--- src/rtl/mux16to1_rr_arbiter_if.sv ---
// Bus bundle between the requester bank, the round-robin arbiter and the consumer of f.
interface mux16to1_rr_arbiter_if;
    logic [0:15] req;
    logic [0:15] w;
    logic        ready;
    logic [3:0]  s16;
    logic [0:15] grant;
    logic        valid;
    logic        f;

    // Requester/consumer side drives requests, data and ready.
    modport master (
        output req, w, ready,
        input  s16, grant, valid, f
    );

    // Arbiter side.
    modport slave (
        input  req, w, ready,
        output s16, grant, valid, f
    );
endinterface

--- src/rtl/mux16to1_rr_arbiter.sv ---
// Round-robin arbiter and select sequencer for a shared 16:1 mux; a grant holds for
// at most MAX_HOLD accepted transfers before rotating to the next requester.
module mux16to1_rr_arbiter #(
    parameter int unsigned MAX_HOLD = 4
) (
    input  logic                     clk,
    input  logic                     rst,
    mux16to1_rr_arbiter_if.slave     bus
);

    localparam int unsigned IDX_W = 4;
    localparam int unsigned N_REQ = 16;

    localparam logic [0:0] IDLE  = 1'b0;
    localparam logic [0:0] GRANT = 1'b1;

    logic [0:0]       state, state_nxt;
    logic [IDX_W-1:0] sel, sel_nxt;
    logic [IDX_W-1:0] last, last_nxt;
    logic [IDX_W-1:0] cnt, cnt_nxt;
    logic [0:15]      grant_q, grant_nxt;

    logic [IDX_W-1:0] pick_base;
    logic [IDX_W-1:0] pick_idx;
    logic [IDX_W-1:0] cand;
    logic             pick_hit;
    logic [0:15]      pick_oh;

    logic             valid_c;
    logic             accept_c;
    logic             release_c;
    logic [IDX_W-1:0] cnt_inc;

    assign valid_c   = (state == GRANT) && bus.req[sel];
    assign accept_c  = valid_c && bus.ready;
    assign cnt_inc   = cnt + IDX_W'(1);
    assign release_c = !bus.req[sel] || (accept_c && (cnt_inc == IDX_W'(MAX_HOLD)));

    assign bus.valid = valid_c;
    assign bus.f     = valid_c & bus.w[sel];
    assign bus.s16   = sel;
    assign bus.grant = grant_q;

    // Circular search starting just past the base; the base itself is tried last.
    always_comb begin
        pick_base = (state == GRANT) ? sel : last;
        pick_idx  = pick_base;
        pick_hit  = 1'b0;
        cand      = '0;
        pick_oh   = '0;
        for (int i = 1; i <= int'(N_REQ); i++) begin
            cand = pick_base + IDX_W'(i);
            if (!pick_hit && bus.req[cand]) begin
                pick_hit = 1'b1;
                pick_idx = cand;
            end
        end
        pick_oh[pick_idx] = 1'b1;
    end

    // Next-state logic.
    always_comb begin
        state_nxt = state;
        sel_nxt   = sel;
        last_nxt  = last;
        cnt_nxt   = cnt;
        grant_nxt = grant_q;
        case (state)
            IDLE: begin
                if (pick_hit) begin
                    state_nxt = GRANT;
                    sel_nxt   = pick_idx;
                    grant_nxt = pick_oh;
                    cnt_nxt   = '0;
                end
            end
            GRANT: begin
                if (release_c) begin
                    last_nxt = sel;
                    cnt_nxt  = '0;
                    // Back-to-back handover when anyone is still asking.
                    if (pick_hit) begin
                        sel_nxt   = pick_idx;
                        grant_nxt = pick_oh;
                    end else begin
                        state_nxt = IDLE;
                        grant_nxt = '0;
                    end
                end else if (accept_c) begin
                    cnt_nxt = cnt_inc;
                end
            end
            default: begin
                state_nxt = IDLE;
                grant_nxt = '0;
            end
        endcase
    end

    always_ff @(posedge clk or posedge rst) begin
        if (rst) begin
            state   <= IDLE;
            sel     <= '0;
            last    <= IDX_W'(15);
            cnt     <= '0;
            grant_q <= '0;
        end else begin
            state   <= state_nxt;
            sel     <= sel_nxt;
            last    <= last_nxt;
            cnt     <= cnt_nxt;
            grant_q <= grant_nxt;
        end
    end

endmodule

--- src/flat_wrapper.sv ---
// flat-port wrapper written by rule: the top's interface ports become plain ports
module mux16to1_rr_arbiter_flat 
#(
    parameter int unsigned MAX_HOLD = 4
)
  (clk, rst, bus_req, bus_w, bus_ready, bus_s16, bus_grant, bus_valid, bus_f);
  mux16to1_rr_arbiter_if bus_i ();
  input  logic clk;
  input  logic rst;
  input wire logic [$bits(bus_i.req)-1:0] bus_req;
  input wire logic [$bits(bus_i.w)-1:0] bus_w;
  input wire logic [$bits(bus_i.ready)-1:0] bus_ready;
  output wire logic [$bits(bus_i.s16)-1:0] bus_s16;
  output wire logic [$bits(bus_i.grant)-1:0] bus_grant;
  output wire logic [$bits(bus_i.valid)-1:0] bus_valid;
  output wire logic [$bits(bus_i.f)-1:0] bus_f;
  assign bus_i.req = bus_req;
  assign bus_i.w = bus_w;
  assign bus_i.ready = bus_ready;
  assign bus_s16 = bus_i.s16;
  assign bus_grant = bus_i.grant;
  assign bus_valid = bus_i.valid;
  assign bus_f = bus_i.f;
  mux16to1_rr_arbiter #(.MAX_HOLD(MAX_HOLD)) u_core (.clk(clk), .rst(rst), .bus(bus_i));
endmodule
--- config.mk ---
export PLATFORM = ihp-sg13g2
export DESIGN_NAME = mux16to1_rr_arbiter_flat
export DESIGN_NICKNAME = d
export VERILOG_FILES = /design/src/rtl/mux16to1_rr_arbiter_if.sv /design/src/rtl/mux16to1_rr_arbiter.sv /design/src/flat_wrapper.sv
export SDC_FILE = /design/constraint.sdc
export NUM_CORES = 1
export LEC_CHECK = 0
export BUFFER_PORTS_ARGS = -buffer_cell sg13g2_buf_2
export CAP_MARGIN = 20
export CORE_MARGIN = 25
export CORE_UTILIZATION = 30
export DETAILED_ROUTE_END_ITERATION = 7
export SETUP_SLACK_MARGIN = 0.02
export SLEW_MARGIN = 15
export SYNTH_ARGS = -nofsm -noshare
export SYNTH_HDL_FRONTEND = slang
export SYNTH_SLANG_ARGS = --single-unit
--- constraint.sdc ---
create_clock -name clk -period 4.2 [get_ports clk]
set_input_delay 0.63 -clock clk [delete_from_list [all_inputs] [get_ports clk]]
set_output_delay 0.63 -clock clk [all_outputs]
set_load 0.02 [all_outputs]
# After elaboration in Yosys (flattened, before gate mapping)
# Cells that the tools add are included.
[word_totals] register_bits=29 in_bits=35 output_inout_bits=22 wordCells=206
[op_classes] addsub=16 order_cmp=19 eq_ne=4 mux=103 n_bitwise=20 reduce_logical=39
[ops] op="5-bit >= comparator, second input constant" count=18
[ops] op="4-bit inverter with 5-bit output" count=18
[ops] op="4-bit 2-to-1 mux" count=22
[ops] op="1-bit binary-select mux with 4-bit select" count=18
[ops] op="1-bit 2-to-1 mux" count=55
[ops] op="16-bit 2-to-1 mux" count=3
[ops] op="4-bit adder, second input constant" count=8
[ops] op="16-bit case mux with 2 select lines" count=1
[ops] op="1-bit logical AND" count=19
[ops] op="4-bit by 3-bit adder with 4-bit output, second input constant" count=4
[ops] op="1-bit logical NOT" count=16
[ops] op="4-bit case mux with 2 select lines" count=2
[ops] op="4-bit by 1-bit adder with 4-bit output, second input constant" count=2
[ops] op="4-bit by 2-bit adder with 4-bit output, second input constant" count=2
[ops] op="2-bit AND reduction" count=3
[ops] op="5-bit by 1-bit < comparator with 1-bit output, second input constant" count=1
[ops] op="1-bit demux with 4-bit select" count=1
[ops] op="4-bit by 3-bit equality test with 1-bit output, second input constant" count=1
[ops] op="3-bit != test, second input constant" count=1
[ops] op="2-bit by 1-bit != test with 1-bit output, second input constant" count=1
[ops] op="2-bit != test, second input constant" count=1
[ops] op="1-bit case mux with 2 select lines" count=1
[ops] op="1-bit bitwise AND" count=1
[ops] op="1-bit logical OR" count=1
[ops] op="1-bit inverter" count=1

# Depth between registers and ports, before layout
[logic_depth] word_depth=60 depth_mapped=18 depth_no_buf=12

# Least setup slack after synthesis
# No wires, ideal clock.
[synth_timing] path_kind="reg2reg" start="register u_core.sel[1] (netlist: u_core.bus.s16[1])" end="register u_core.grant_q, in the netlist u_core.bus.grant[3]" setup_time_ns=0.117 arrival_ns=2.487 required_time_ns=4.083 path_slack_ns=1.596 path_stages_with_launch=17 n_path_buf=4 synth_period_minus_slack_ns=2.604 cell_sequence="dfrbpq_1 nand2b_1 buf_2 o21ai_1 buf_1 xnor2_1 mux2_1 mux2_1 buf_1 nor4_2 and3_1 and2_1 a221oi_1 o21ai_1 buf_1 and3_1 a21o_1"
[synth_via] elab_chain_cells=60 word_cells_on_any_way=164 classes_between="add/sub (15); order compare (2); eq/ne (2); mux (90); bitwise (18); reduce/logical (37)"
[synth_rtl] item="start, declared" line_no="mux16to1_rr_arbiter.sv:18" source="logic [IDX_W-1:0] sel, sel_nxt;"
[synth_rtl] item="start signal, assigned" line_no="mux16to1_rr_arbiter.sv:109" source="sel <= sel_nxt;"
[synth_rtl] item="4-bit 2-to-1 mux" line_no="mux16to1_rr_arbiter.sv:46" source="pick_base = (state == GRANT) ? sel : last;"
[synth_rtl] item="4-bit by 1-bit adder with 4-bit output" line_no="mux16to1_rr_arbiter.sv:52" source="cand = pick_base + IDX_W'(i);"
[synth_rtl] item="4-bit inverter with 5-bit output (not written as such)" line_no="mux16to1_rr_arbiter.sv:53" source="if (!pick_hit && bus.req[cand]) begin"
[synth_rtl] item="1-bit binary-select mux with 4-bit select" line_no="mux16to1_rr_arbiter.sv:53"
[synth_rtl] item="1-bit 2-to-1 mux (not written as such) (2 in series)" line_no="mux16to1_rr_arbiter.sv:53"
[synth_rtl] item="1-bit 2-to-1 mux" line_no="mux16to1_rr_arbiter.sv:53"
[synth_rtl] item="1-bit logical NOT" line_no="mux16to1_rr_arbiter.sv:53"
[synth_rtl] item="1-bit logical AND" line_no="mux16to1_rr_arbiter.sv:53"
[synth_rtl] item="[... 43 more ...]"
[synth_rtl] item="4-bit inverter with 5-bit output (not written as such)" line_no="mux16to1_rr_arbiter.sv:58" source="pick_oh[pick_idx] = 1'b1;"
[synth_rtl] item="5-bit >= comparator (not written as such) or 5-bit by 1-bit < comparator with 1-bit output (tied branches)" line_no="mux16to1_rr_arbiter.sv:58"
[synth_rtl] item="1-bit logical AND (not written as such)" line_no="mux16to1_rr_arbiter.sv:58"
[synth_rtl] item="1-bit 2-to-1 mux (not written as such)" line_no="mux16to1_rr_arbiter.sv:58"
[synth_rtl] item="1-bit demux with 4-bit select" line_no="mux16to1_rr_arbiter.sv:58"
[synth_rtl] item="16-bit 2-to-1 mux" line_no="mux16to1_rr_arbiter.sv:82" source="if (pick_hit) begin"
[synth_rtl] item="16-bit 2-to-1 mux" line_no="mux16to1_rr_arbiter.sv:78" source="if (release_c) begin"
[synth_rtl] item="16-bit case mux with 2 select lines" line_no="mux16to1_rr_arbiter.sv:68" source="case (state)"
[synth_rtl] item="end signal, assigned" line_no="mux16to1_rr_arbiter.sv:112" source="grant_q <= grant_nxt;"
[synth_rtl] item="end, declared" line_no="mux16to1_rr_arbiter.sv:21" source="logic [0:15] grant_q, grant_nxt;"
# Parallel ways exist; a longest one is shown, timed or not. The select of a mux whose other input is x is not followed.
# A chain may end at the register's enable or synchronous reset.

# Worst setup path in the final report
[layout_timing] start="register u_core.state" end="register u_core.grant_q, in the netlist u_core.bus.grant[8]"
[layout_via] elab_chain_cells=60 word_cells_on_any_way=160 classes_between="add/sub (15); order compare (2); eq/ne (2); mux (87); bitwise (18); reduce/logical (36)"
[layout_rtl] item="start, declared" line_no="mux16to1_rr_arbiter.sv:17" source="logic [0:0] state, state_nxt;"
[layout_rtl] item="start signal, assigned" line_no="mux16to1_rr_arbiter.sv:108" source="state <= state_nxt;"
[layout_rtl] item="4-bit 2-to-1 mux" line_no="mux16to1_rr_arbiter.sv:46"
[layout_rtl] item="4-bit by 1-bit adder with 4-bit output" line_no="mux16to1_rr_arbiter.sv:52"
[layout_rtl] item="4-bit inverter with 5-bit output (not written as such)" line_no="mux16to1_rr_arbiter.sv:53"
[layout_rtl] item="1-bit binary-select mux with 4-bit select" line_no="mux16to1_rr_arbiter.sv:53"
[layout_rtl] item="1-bit 2-to-1 mux (not written as such) (2 in series)" line_no="mux16to1_rr_arbiter.sv:53"
[layout_rtl] item="1-bit 2-to-1 mux" line_no="mux16to1_rr_arbiter.sv:53"
[layout_rtl] item="1-bit logical NOT" line_no="mux16to1_rr_arbiter.sv:53"
[layout_rtl] item="1-bit logical AND" line_no="mux16to1_rr_arbiter.sv:53"
[layout_rtl] item="[... 43 more ...]"
[layout_rtl] item="4-bit inverter with 5-bit output (not written as such)" line_no="mux16to1_rr_arbiter.sv:58"
[layout_rtl] item="5-bit >= comparator (not written as such) or 5-bit by 1-bit < comparator with 1-bit output (tied branches)" line_no="mux16to1_rr_arbiter.sv:58"
[layout_rtl] item="1-bit logical AND (not written as such)" line_no="mux16to1_rr_arbiter.sv:58"
[layout_rtl] item="1-bit 2-to-1 mux (not written as such)" line_no="mux16to1_rr_arbiter.sv:58"
[layout_rtl] item="1-bit demux with 4-bit select" line_no="mux16to1_rr_arbiter.sv:58"
[layout_rtl] item="16-bit 2-to-1 mux" line_no="mux16to1_rr_arbiter.sv:82"
[layout_rtl] item="16-bit 2-to-1 mux" line_no="mux16to1_rr_arbiter.sv:78"
[layout_rtl] item="16-bit case mux with 2 select lines" line_no="mux16to1_rr_arbiter.sv:68"
# Parallel ways exist; a longest one is shown, timed or not. The select of a mux whose other input is x is not followed.

==> impl_results.md <==
* Worst Path Buf+Inv at 4
* Detailed-route via count at 4,404
* Seq/Total Area, Yosys at 0.178
* Library cells used by synthesis at 34
* Cells on Worst Hold Path at 2
* Share of cells above drive strength 1 at 0.130
* CTS-repair resized insts at 0
* Tightest Hold Check Type: flip-flop to flip-flop
* Critical Path RT at 4.23 ns
* First-pass GRT wire length at 31.2 mm
* Cell Chain, Critical Path: buf_1 -> nor2b_1 -> nor2_1 -> buf_1 -> mux4_1 -> o21ai_1 -> nand3_1 -> a221oi_1 -> and4_1 -> nand3_1 -> o21ai_1 -> buf_2 -> buf_1 -> nand2_1 -> o21ai_1
* Syn_area_per_cell at 14.8 sq um
* Fin crit share at 0.875
* Buffers on Ports at 56
* CP max stage delay at 0.50 ns
* Pre-Repair DR Iteration Count at 4
* Slew Limit Fails at 0
* Max_cap viols at 0
* Worst skew pair latency at 0.17 ns
* Post-Route WL at 20.6 mm
* Core area at 25,800 sq um
* Die area at 45,500 sq um
* Final hold violations at 0
* Post-synthesis compound-gate area fraction at 0.161
* Post-synthesis mux area share at 0.329
* Reg2Reg Depth at 15
* Largest net degree at the start of global routing at 9
* Root buf cell: buf_8
* Worst Hold End: u_core.bus.grant[15]$_DFFE_PP0P_
* Synthesized cell area at 7990 sq um
* Pin slew with the least headroom to its limit at 0.659 ns
* Crit path time final at 3.68 ns
* Worst path top cell family by delay: simple AND/OR/NAND/NOR gates
* Synth area leader: mux4_1
* # fillers at 1,771
* Post-Syn Nets at 574
* Final ANT Viol Nets at 0
* CTS tree: built
* Crit start category: flip-flop
* DP Area at 8330 sq um
* Xor/xnor share of the synthesized area at 0.0345
* Clk sinks at 29
* Clk_skew at 0.00270 ns
* WL per Instance at 34.6 um
* Grt ovf at 0
* Final WS setup at 0.524 ns
* RSZ-0062 raised after global routing: no
* Number of diodes at 0
* Area fraction of the dominant cell type after synthesis at 0.229
* Reg2reg start: u_core.state$_DFF_PP0_
* Clk pin slew, worst setup/hold paths at 0.03 ns
* Final Non-Filler Cells at 594
* Simple-gate area share of the yosys netlist at 0.216
* FF+latch count, synth at 29
* Tap Cells at 0
* Fmax at 272 MHz
* Slowest cell on crit path: nor2_1
* Vias per cell at 7.41
* Die X at 213 um
* Crit end category: flip-flop
* Final count of negative-setup-slack endpoints at 0
* Drt initial violations at 355
* Clock buffers created by TritonCTS at 9
* Worst slack, placed at 0.616 ns
* Initial antenna violation count at 0
* # IOs at 57
* Max FO, Critical Path at 8
* # nets final at 628
* R2r setup slk at 0.52 ns
* Global-route usage over all layers at 0.0594
* Setup_tns at 0 ns
* Synth top area cells: mux4_1 (23%), dfrbpq_1 (18%), mux2_1 (10%), o21ai_1 (5.0%), nand2_1 (4.4%)
* Slew HR at 0.737
* CP Data Arrival Time at 3.71 ns
* Setup bufs post-CTS at 0
* Status: completed
* CTS max path bufs at 2
* Reg2reg end: u_core.bus.grant[8]$_DFFE_PP0P_
* Row count at 42
* Yosys Warn Count at 1
* Design area at 8560 sq um
* Drt drc at 0
* Hold Buf Count CTS at 0
* Hold_sp: u_core.bus.grant[15]$_DFFE_PP0P_
* Synth Flop Type: dfrbpq_1
* Dpl cells at 582
* Routability cong. at 0.546
* Synthesis-to-finish area growth at 7.11%
* Starting Density at 0.309
* Dpl hpwl at 16.9 mm
* Max-fanout violation count at 0
* Chip Height at 213 um
* Synth Instances at 539
* CTS H-tree lvls at 3
* Worst setup path category: flip-flop to flip-flop
* Vias in the first global route at 4,530
* Largest family of logic cells by synthesized area: multiplexers
## metrics by stage
| step | util | hold slack, ns |
|---|---|---|
| floorplan | - | 0.272 |
| global placement | 0.323 | 0.276 |
| detailed placement | 0.323 | 0.276 |
| CTS | 0.331 | 0.286 |
| global route | 0.331 | 0.296 |
| finish | 0.331 | 0.284 |
## worst max-delay path by stage
| stage | startpoint | to | slack [ns] | depth (start not counted) |
|---|---|---|---|---|
| floorplan | u_core.bus.s16[1]$_DFFE_PP0P_ | u_core.bus.grant[3]$_DFFE_PP0P_ | 1.60 | 16 |
| global placement | u_core.state$_DFF_PP0_ | u_core.bus.grant[10]$_DFFE_PP0P_ | 0.72 | 15 |
| detailed placement | u_core.state$_DFF_PP0_ | u_core.bus.grant[8]$_DFFE_PP0P_ | 0.62 | 15 |
| CTS | u_core.state$_DFF_PP0_ | u_core.bus.grant[8]$_DFFE_PP0P_ | 0.59 | 15 |
| global route | u_core.state$_DFF_PP0_ | u_core.bus.grant[8]$_DFFE_PP0P_ | 0.26 | 15 |
| finish | u_core.state$_DFF_PP0_ | u_core.bus.grant[8]$_DFFE_PP0P_ | 0.52 | 15 |
## cells in the final DEF (no fill, tap or decap), types with 5 or more instances in the layout
cell,netlist,layout
buf_2,12,62
nand2_1,49,49
mux4_1,48,48
o21ai_1,44,44
mux2_1,44,44
buf_1,43,41
nor2_1,32,32
a21oi_1,29,29
dfrbpq_1,29,29
inv_1,25,28
nand3_1,22,22
a21o_1,22,22
and2_1,21,21
xnor2_1,18,18
a221oi_1,17,17
nor3_1,15,15
nand2b_1,13,13
nand4_1,10,10
a22oi_1,9,9
buf_8,3,9
nand3b_1,5,5
and3_1,5,5
## synth_stat cells, types with 2 or more instances
cell and number:
a21o_1 22, a21oi_1 29, a221oi_1 17, a22oi_1 9
and2_1 21, and3_1 5, and4_1 2, buf_1 43
buf_2 12, buf_4 2, buf_8 3, dfrbpq_1 29
inv_1 25, mux2_1 44, mux4_1 48, nand2_1 49
nand2b_1 13, nand3_1 22, nand3b_1 5, nand4_1 10
nor2_1 32, nor2b_1 4, nor3_1 15, nor4_1 3
nor4_2 2, o21ai_1 44, or2_1 4, or3_1 2
xnor2_1 18
## layer usage
metal / track usage / vias to the layer above / wire length [um]
Metal5: 0 / - / 11
Metal4: 0 / 2 / 876
Metal3: 0.0978 / 160 / 9410
Metal2: 0.145 / 2077 / 10300
Metal1: - / 2165 / -
## area by class of cell
class	instances	area, sq um	share of cell area
Sequential cell	29	1420	0.166
Clock buffer	9	212	0.0248
Timing Repair Buffer	103	860	0.100
Inverter	25	136	0.0159
Multi-Input combinational cell	425	5910	0.691
Clock inverter	3	16.3	0.00191
## registers in the layout, indices dropped and copies added, names as in the netlist
signal	cells
u_core.bus.s16	4
u_core.cnt	4
u_core.state	1
u_core.last	4
u_core.bus.grant	16
## kinds of logic after synthesis
logic type / after synthesis
flip-flops: 29
AND/OR/NAND/NOR: 193
multiplexers: 92
XOR/XNOR: 19
buffers and inverters: 85
AO/OA/AOI/OAI: 121
## worst min-delay path, cell delays in order, from the launching register on
cell,delay [ns]
dfrbpq_1,0.17
nand2_1,0.04
o21ai_1,0.04
Power is not shown: default switching activity piles up to over one toggle a cycle in this logic, so the estimate is an artifact.
